### src/rtl/count_uart_reporter.sv
// 8N1 UART reporter: sends the two-digit BCD count as "TO\r\n"
// whenever the value changes or a resend is requested.
module count_uart_reporter #(
   parameter int CLKS_PER_BIT = 217
) (
   input  logic       i_Clk,
   input  logic       i_Rst,
   input  logic [3:0] i_Tens,
   input  logic [3:0] i_Ones,
   input  logic       i_Send,
   output logic       o_Tx,
   output logic       o_Busy,
   output logic       o_Done
);

   typedef enum logic [1:0] {
      S_IDLE,
      S_START,
      S_DATA,
      S_STOP
   } state_t;

   localparam logic [15:0] BAUD_MAX = 16'(CLKS_PER_BIT - 1);

   state_t      state, state_n;
   logic [15:0] baud_cnt, baud_cnt_n;
   logic [2:0]  bit_idx, bit_idx_n;
   logic [1:0]  byte_idx, byte_idx_n;
   logic [7:0]  msg, msg_n;
   logic [7:0]  last_sent, last_sent_n;
   logic        pending, pending_n;
   logic        tx, tx_n;
   logic        busy, busy_n;
   logic        done, done_n;
   logic [7:0]  cur_byte;
   logic        baud_end;
   logic        trigger;

   function automatic logic [7:0] digit_char(input logic [3:0] d);
      return (d <= 4'd9) ? (8'h30 + {4'h0, d}) : 8'h3F;
   endfunction

   assign baud_end = (baud_cnt == BAUD_MAX);
   assign trigger  = ({i_Tens, i_Ones} != last_sent) || pending;

   always_comb begin
      cur_byte = 8'h0A;
      unique case (byte_idx)
         2'd0: cur_byte = digit_char(msg[7:4]);
         2'd1: cur_byte = digit_char(msg[3:0]);
         2'd2: cur_byte = 8'h0D;
         2'd3: cur_byte = 8'h0A;
      endcase
   end

   always_comb begin
      state_n     = state;
      baud_cnt_n  = baud_cnt;
      bit_idx_n   = bit_idx;
      byte_idx_n  = byte_idx;
      msg_n       = msg;
      last_sent_n = last_sent;
      pending_n   = pending | i_Send;
      tx_n        = tx;
      busy_n      = busy;
      done_n      = 1'b0;
      unique case (state)
         S_IDLE: begin
            tx_n   = 1'b1;
            busy_n = 1'b0;
            if (trigger) begin
               // Snapshot wins over a same-cycle i_Send: one message.
               state_n     = S_START;
               msg_n       = {i_Tens, i_Ones};
               last_sent_n = {i_Tens, i_Ones};
               pending_n   = 1'b0;
               baud_cnt_n  = 16'd0;
               bit_idx_n   = 3'd0;
               byte_idx_n  = 2'd0;
               tx_n        = 1'b0;
               busy_n      = 1'b1;
            end
         end
         S_START: begin
            if (baud_end) begin
               baud_cnt_n = 16'd0;
               bit_idx_n  = 3'd0;
               state_n    = S_DATA;
               tx_n       = cur_byte[0];
            end else begin
               baud_cnt_n = baud_cnt + 16'd1;
            end
         end
         S_DATA: begin
            if (baud_end) begin
               baud_cnt_n = 16'd0;
               if (bit_idx == 3'd7) begin
                  state_n = S_STOP;
                  tx_n    = 1'b1;
               end else begin
                  bit_idx_n = bit_idx + 3'd1;
                  tx_n      = cur_byte[bit_idx_n];
               end
            end else begin
               baud_cnt_n = baud_cnt + 16'd1;
            end
         end
         S_STOP: begin
            if (baud_end) begin
               baud_cnt_n = 16'd0;
               if (byte_idx == 2'd3) begin
                  state_n = S_IDLE;
                  tx_n    = 1'b1;
                  busy_n  = 1'b0;
                  done_n  = 1'b1;
               end else begin
                  byte_idx_n = byte_idx + 2'd1;
                  state_n    = S_START;
                  tx_n       = 1'b0;
               end
            end else begin
               baud_cnt_n = baud_cnt + 16'd1;
            end
         end
         default: state_n = S_IDLE;
      endcase
   end

   always_ff @(posedge i_Clk) begin
      if (i_Rst) begin
         state     <= S_IDLE;
         baud_cnt  <= 16'd0;
         bit_idx   <= 3'd0;
         byte_idx  <= 2'd0;
         msg       <= 8'h00;
         last_sent <= 8'h00;
         pending   <= 1'b0;
         tx        <= 1'b1;
         busy      <= 1'b0;
         done      <= 1'b0;
      end else begin
         state     <= state_n;
         baud_cnt  <= baud_cnt_n;
         bit_idx   <= bit_idx_n;
         byte_idx  <= byte_idx_n;
         msg       <= msg_n;
         last_sent <= last_sent_n;
         pending   <= pending_n;
         tx        <= tx_n;
         busy      <= busy_n;
         done      <= done_n;
      end
   end

   assign o_Tx   = tx;
   assign o_Busy = busy;
   assign o_Done = done;

endmodule

### config.mk
export PLATFORM = ihp-sg13g2
export DESIGN_NAME = count_uart_reporter
export DESIGN_NICKNAME = d
export VERILOG_FILES = /design/src/rtl/count_uart_reporter.sv
export SDC_FILE = /design/constraint.sdc
export NUM_CORES = 1
export LEC_CHECK = 0
export BUFFER_PORTS_ARGS = -buffer_cell sg13g2_buf_2
export CORE_ASPECT_RATIO = 1.5
export CORE_MARGIN = 20
export CORE_UTILIZATION = 30
export CTS_CLUSTER_SIZE = 7
export DETAILED_ROUTE_END_ITERATION = 6
export HOLD_SLACK_MARGIN = 0.08
export PLACE_DENSITY = 0.57
export SYNTH_ARGS = -nofsm -noshare
export SYNTH_HDL_FRONTEND = slang
export SYNTH_SLANG_ARGS = --single-unit
### constraint.sdc
create_clock -name i_Clk -period 1.7 [get_ports i_Clk]
set_clock_uncertainty 0.1 [all_clocks]
set_input_delay 0.085 -clock i_Clk [delete_from_list [all_inputs] [get_ports i_Clk]]
set_output_delay 0.085 -clock i_Clk [all_outputs]
set_load 0.02 [all_outputs]
**After elaboration in Yosys (flattened, before gate mapping)**

Cells that the tools add are included.

- Register bits after elaboration: 35
- Bits in latches: 0
- ROM bits: 0
- Memory bits (writable): 0
- Memories: 0
- Input port bits: 11

- Reductions and logical operators: 13
- Equality and inequality tests: 17
- Divide/modulo/power cells: 0
- Shift-type cells: 0
- Add/sub/neg operators: 5
- Magnitude comparators: 3
- Mux-type cells: 37
- $mul: 0
- Bitwise operators: 3

Operator list:

| cell | number |
|---|---|
| $mux W16 | 2 |
| $pmux W16 S2 | 1 |
| $pmux W8 S4 | 1 |
| $add A16 B1 Y16 const B | 1 |
| $eq A16 B8 Y1 const B | 1 |
| $mux W2 | 8 |
| $ne A2 B2 Y1 const B | 8 |
| $add A6 B4 Y7 const A | 2 |
| $mux W7 | 2 |
| $mux W1 | 13 |
| $mux W3 | 4 |
| $reduce_and A5 Y1 | 2 |
| $pmux W3 S3 | 1 |
| $eq A2 B2 Y1 const B | 4 |
| $le A4 B4 Y1 const B | 2 |
| $ne A8 B8 Y1 | 1 |
| $pmux W2 S4 | 1 |
| $reduce_and A3 Y1 | 2 |
| $reduce_or A3 Y1 | 2 |
| $eq A2 B1 Y1 const B | 2 |
| $logic_not A2 Y1 | 2 |
| $lt A3 B4 Y1 const B | 1 |
| $pmux W1 S4 | 1 |
| $pmux W2 S2 | 1 |
| other kinds (12) | 13 |

**Depth between registers and ports, before layout**

Gate-level depths: netlist (run 1).

- Depth after elaboration: 8
- Gate-level depth with buffers: 8
- Depth with buffers taken out: 6

**Worst setup path after synthesis (run 1)**

Ideal clock, no wire load.

- Path type: reg-to-reg
- Start: reg baud_cnt[0]
- End: reg baud_cnt[15]
- Path slack: 312 ps
- Required time: 1,473 ps
- Cell stages (with the launch flop): 7
- Arrival: 1,161 ps
- Path through: dfrbpq_1 -> nand3_1 -> nor3_2 -> and4_2 -> nand4_1 -> or4_1 -> o21ai_1

- Cells in the longest elaborated chain, start to end: 3
- Elaborated cells on any way between the ends: 4

Ends and longest elaborated chain:

| what | line | source |
|---|---|---|
| from (decl) | 26 | `logic [15:0] baud_cnt, baud_cnt_n;` |
| from (signal assigned) | 143 | `baud_cnt <= baud_cnt_n;` |
| $add A16 B1 Y16 / $eq A16 B8 Y1 (equally long branches) | n/a |  |
| $mux W16 * | 85, 95, 109 |  |
| $pmux W16 S2 * | 67 | `unique case (state)` |

Every way passes the cells marked *; elsewhere a longest branch is shown, timed or not.
A chain may end at the register's enable or synchronous reset.

**Final worst setup path (run 1)**

Same ends and word-level chain as after synthesis.

==> flow_metrics.env, run 1 <==
export IMPL_insertion_delay_ns=0.24
export IMPL_synth_ff_latch_count=35
export IMPL_grt_ovfl_total=0
export IMPL_ioPinCount=14
export IMPL_core_rowCount=35
export IMPL_grt_util_all_layers=0.0465
export IMPL_hpwl_mm=5.38
export IMPL_diodes=0
export IMPL_cts_max_level=3
export IMPL_synth_cell_types=29
export IMPL_fp_dieW_um=131
export IMPL_synthToLayoutAreaGrowth_pct=19.5
export IMPL_postRouteAntennaNets=0
export IMPL_fin_setup_tns_ns=0
export IMPL_worstSetupStartpointType="register"
export IMPL_grt_max_degree=9
export IMPL_synthCells=259
export IMPL_coreArea_um2=12100
export IMPL_fin_crit_sh=0.917
export IMPL_port_buffers=13
export IMPL_cp_max_fo=8
export IMPL_finalNetCount=342
export IMPL_wire_per_inst_um=21.3
export IMPL_grt_pass1_wl_mm=11.9
export IMPL_synth_area_leaders="dfrbpq_1, a21oi_1, nor2_1, nand2_1, o21ai_1"
export IMPL_drt_wl_total_mm=7.10
export IMPL_yosys_area_top_type="dfrbpq_1"
export IMPL_ys_warn_count=1
export IMPL_synth_main_ff_cell="dfrbpq_1"
export IMPL_cp_cell_sequence="nand3_1, nor3_2, and4_2, nand4_1, or4_1, o21ai_1"
export IMPL_cp_end_kind="register"
export IMPL_layout_drive_gt1_share=0.0838
export IMPL_yosysMostFrequentCell="dfrbpq_1"
export IMPL_slew_headroom=0.898
export IMPL_arrival_ns=1.57
export IMPL_grt_setup_unrepaired="no"
export IMPL_place_congestion=0.467
export IMPL_yosys_area_share_xor_xnor=0.0425
export IMPL_yosys_area_share_simple=0.311
export IMPL_die_area_um2=23300
export IMPL_nWellTaps=0
export IMPL_post_route_drc_count=0
export IMPL_fmax_ghz=0.641
export IMPL_die_y_um=177
export IMPL_synth_comb_area_leader="simple AND/OR/NAND/NOR gates"
export IMPL_muxShareOfSynthArea=0.00482
export IMPL_crit_path_top_delay_cell="dfrbpq_1"
export IMPL_cts_tree="done"
export IMPL_powerDensity_nw_per_um2=388
export IMPL_antenna_found_initial=0
export IMPL_tightest_slew_ns=0.256
export IMPL_syn_area_um2=3760
export IMPL_drt_pass1_iterations=4
export IMPL_power_mw=1.74
export IMPL_cts_sinks=35
export IMPL_max_stage_delay_ns=0.26
export IMPL_leakagePower_nw=484
export IMPL_finalCriticalPeriod_ns=1.56
export IMPL_r2r_start="baud_cnt[0]"
export IMPL_num_vias=1963
export IMPL_worstHoldStart="o_Busy"
export IMPL_hold_viol_final=0
export IMPL_synth_common_cells="dfrbpq_1, a21oi_1, nor2_1"
export IMPL_clock_root_buffer="buf_4"
export IMPL_viasPerCell=5.88
export IMPL_seq_area_frac_synth=0.456
export IMPL_nFillCells=804
export IMPL_hold_class="register to register"
export IMPL_ir_drop_mv=1.86
export IMPL_synth_top_area_share=0.456
export IMPL_syn_area_per_cell_um2=14.5
export IMPL_grt_pass1_vias=1933
export IMPL_final_max_slew_viol_count=0
export IMPL_synth_compound_area_frac=0.142
export IMPL_drt_iter0_markers=117
export IMPL_start_util=0.312
export IMPL_worstPathRequired_ns=1.71
export IMPL_max_clock_path_buffers=2
export IMPL_setup_viol=0
export IMPL_maxCapViolCount=0
export IMPL_status="complete, no violations"
export IMPL_drv_fanout=0
export IMPL_path_clk_slew_ns=0.05
export IMPL_path_class="register to register"
export IMPL_cts_buffers=9
export IMPL_startpoint="baud_cnt[0]"
timing repair:
action | CTS | global route
gates resized for setup | 0 | 0
hold buffers | 10 | 0
setup buffers | 0 | 0
endpoints found under the hold margin | 13 | 0
worst max-delay path, delay by kind of cell (launching register included):
family           cells  cell delay (ns)
AO/OA/AOI/OAI        1             0.04
flip-flops           1             0.26
AND/OR/NAND/NOR      5             1.03
path summary, 6_finish.rpt:
kind                       end  slack [ns]  cells past startpoint
setup / recovery  baud_cnt[15]        0.14                      6
hold / removal          o_Busy        0.22                      2
hold reg to reg         o_Busy        0.22                      2
setup reg to reg  baud_cnt[15]        0.14                      6
placed cells by master (no fill, tap or decap), drive strengths merged, types with 2 or more instances in the layout:
cell type and instances:
nor4 5, nand2 26, nor2b 7, or4 4
nor2 33, inv 16, tiehi 35, dfrbpq 35
nand3b 4, a21oi 33, dlygate4sd3 10, o21ai 18
and2 6, nand4 12, and4 3, a21o 2
nand3 12, xnor2 10, nor3 7, or2 3
nand2b 7, a22oi 3, buf 39
cell families after synthesis:
group,count (synthesis)
AOI/OAI and AO/OA,57
DFF,35
buffers and inverters,24
and+or+nand+nor,130
muxes,1
xor gates and xnor gates,11
other,1
where the power goes:
part	switching (mW)	total, mW	internal [mW]
Combinational	0.0925	0.161	0.0682
Clock	0.213	0.416	0.203
Sequential	0.0222	1.17	1.14
sequential cells by signal, summed over array words and instances, names as in the netlist:
signal and cells:
baud_cnt 16, last_sent 8, bit_idx 3, byte_idx 2, state 2, o_Busy 1, o_Done 1, o_Tx 1
pending 1
cell type report:
| class | instances | area (µm²) | area share |
|---|---|---|---|
| multi-input combinational | 199 | 1880 | 0.419 |
| sequential | 35 | 1710 | 0.382 |
| timing repair buffer | 40 | 426 | 0.0949 |
| tie | 35 | 254 | 0.0565 |
| clock buffer | 9 | 131 | 0.0291 |
| inverter | 11 | 59.9 | 0.0133 |
| clock inverter | 5 | 27.2 | 0.00606 |
layer usage:
layer | up-vias | track usage | wire, µm
Metal1 | 1042 | - | -
Metal2 | 880 | 0.129 | 4130
Metal3 | 39 | 0.0654 | 2780
Metal4 | 2 | 0 | 161
Metal5 | - | 0 | 26
through the flow:
step / utilization / hold slack [ns] / worst slack [ns] / area, µm² / std cells
2_1_floorplan: - / 0.0908 / 0.312 / 4010 / 293
3_3_place_gp: 0.346 / 0.166 / 0.183 / 4170 / 310
3_5_place_dp: 0.346 / 0.170 / 0.158 / 4170 / 310
4_1_cts: 0.372 / 0.218 / 0.131 / 4490 / 334
5_1_grt: 0.372 / 0.241 / 0.00942 / 4490 / 334
6_report: 0.372 / 0.215 / 0.141 / 4490 / 334
Power figures use the tool's default switching activity.
==> run 2: changes to the inputs <==
- PLACE_DENSITY: 0.57 -> not set
==> run 2 against run 1 <==
Against the previous run: non-clock buffer count is 3 higher; fmax rose by 1.3%; first-iteration DRC count shrank 14%; via count is 2.6% higher; clock power decreased by 5.3%; global-route usage is essentially flat; critical path type unchanged; critical endpoint unchanged; largest power group unchanged.
==> flow_metrics.env, run 2 (same netlist as run 1, synthesis figures left out) <==
export IMPL_status="complete, no violations"
export IMPL_drt_wl_total_mm=7.24
export IMPL_metal2_usage=0.142
export IMPL_finalCriticalPeriod_ns=1.54
export IMPL_grt_util_all_layers=0.0462
export IMPL_grt_busiest_layer="Metal2"
export IMPL_post_route_drc_count=0
export IMPL_grt_ovfl_total=0
export IMPL_clock_root_buffer="buf_4"
export IMPL_layout_drive_gt1_share=0.0742
export IMPL_fmax_ghz=0.650
export IMPL_port_buffers=13
export IMPL_grt_pass1_vias=1974
export IMPL_cts_sinks=35
export IMPL_cts_resized=0
export IMPL_fp_dieW_um=131
export IMPL_nFillCells=806
export IMPL_place_congestion=0.460
export IMPL_cts_tree="done"
export IMPL_core_rowCount=35
export IMPL_path_class="register to register"
export IMPL_final_max_slew_viol_count=0
export IMPL_fin_crit_sh=0.905
export IMPL_cts_buffers=9
export IMPL_coreArea_um2=12100
export IMPL_num_vias=2014
export IMPL_postRouteAntennaNets=0
export IMPL_regMostFlops="baud_cnt"
export IMPL_ioPinCount=14
export IMPL_setup_viol=0
export IMPL_arrival_ns=1.53
export IMPL_drt_pass1_iterations=4
export IMPL_finalNetCount=345
export IMPL_max_stage_delay_ns=0.26
export IMPL_drv_fanout=0
export IMPL_nWellTaps=0
export IMPL_drt_iter0_markers=101
export IMPL_start_util=0.312
export IMPL_grt_setup_unrepaired="no"
export IMPL_cp_cell_sequence="nand3_1, nor3_2, and4_2, nand4_1, or4_1, o21ai_1"
export IMPL_hpwl_mm=5.56
export IMPL_cp_max_fo=8
export IMPL_dr_wl_metal3_mm=2.48
export IMPL_worstSetupStartpointType="register"
export IMPL_hold_viol_final=0
export IMPL_diodes=0
export IMPL_max_clock_path_buffers=2
export IMPL_grt_max_degree=9
export IMPL_powerDensity_nw_per_um2=383
export IMPL_hold_class="register to register"
export IMPL_cp_end_kind="register"
export IMPL_ir_drop_mv=3.00
export IMPL_wire_per_inst_um=21.5
export IMPL_reg_top3="baud_cnt x16, last_sent x8, bit_idx x3"
export IMPL_metal4_usage=0
export IMPL_design_area_um2=4500
export IMPL_die_area_um2=23300
export IMPL_path_clk_slew_ns=0.04
export IMPL_slew_headroom=0.914
export IMPL_metal4WireLength_um=257
export IMPL_maxCapViolCount=0
export IMPL_placed_cell_area_um2=4170
export IMPL_leakagePower_nw=482
export IMPL_synthToLayoutAreaGrowth_pct=19.5
export IMPL_insertion_delay_ns=0.22
export IMPL_cts_max_level=3
export IMPL_crit_path_top_delay_cell="and4_2"
export IMPL_tightest_slew_ns=0.217
export IMPL_viasPerCell=5.98
export IMPL_largest_reg_flops=16
export IMPL_antenna_found_initial=0
export IMPL_die_y_um=177
export IMPL_most_common_layout_cells="dfrbpq_1, tiehi, nor2_1, a21oi_1, nand2_1"
export IMPL_metal2Wirelength_mm=4.50
export IMPL_worstPathRequired_ns=1.69
export IMPL_metal3_usage=0.0550
export IMPL_fin_setup_tns_ns=0
export IMPL_grt_pass1_wl_mm=12.1
run 2: changes by cell type in the layout (fill, tap and decap cells not counted), sizes merged:
cell,delta
buf,+3
run 2: worst max-delay path: cells and delay by family (launching register included):
kind,cells,cell delay [ns]
AOI/OAI and AO/OA,1,0.05
DFF,1,0.25
and+or+nand+nor,5,1.01
run 2: what timing repair did:
item / in CTS / in global routing
setup buffers: 0 / 0
hold endpoints to repair: 21 / 0
hold buffers: 10 / 0
run 2: path summary, 6_finish.rpt:
path	from	to	slack (ns)	cells past startpoint
setup reg to reg	baud_cnt[0]	baud_cnt[15]	0.16	6
hold / removal	o_Busy	o_Busy	0.20	2
setup / recovery	baud_cnt[0]	baud_cnt[15]	0.16	6
hold reg to reg	o_Busy	o_Busy	0.20	2
run 2: through the flow:
stage	util	power [mW]	std cells	hold slack [ns]	setup slack (ns)
3_5_place_dp	0.346	1.32	313	0.172	0.185
6_report	0.373	1.72	337	0.205	0.161
2_1_floorplan	-	1.27	293	0.0908	0.312
5_1_grt	0.373	1.80	337	0.220	0.0237
4_1_cts	0.373	1.74	337	0.206	0.152
3_3_place_gp	0.346	1.32	313	0.165	0.200
run 2: final cells by class:
| type | instances | area (µm²) | share of cell area |
|---|---|---|---|
| multi-input cells | 199 | 1880 | 0.418 |
| flip-flops and latches | 35 | 1710 | 0.381 |
| repair buffers | 43 | 428 | 0.0952 |
| tie cells | 35 | 254 | 0.0565 |
| clock buffers | 9 | 131 | 0.0291 |
| inverters | 11 | 59.9 | 0.0133 |
| clock inverters | 5 | 27.2 | 0.00605 |
run 2: where the power goes:
part	internal (mW)	switching [mW]
Sequential	1.14	0.0223
Combinational	0.0681	0.0923
Clock	0.202	0.192
Total	1.41	0.306
run 2: metal layers:
metal / share of wire / up-vias
Metal5: 0 / -
Metal4: 0.035 / 0
Metal3: 0.34 / 54
Metal1: - / 1052
Metal2: 0.62 / 908
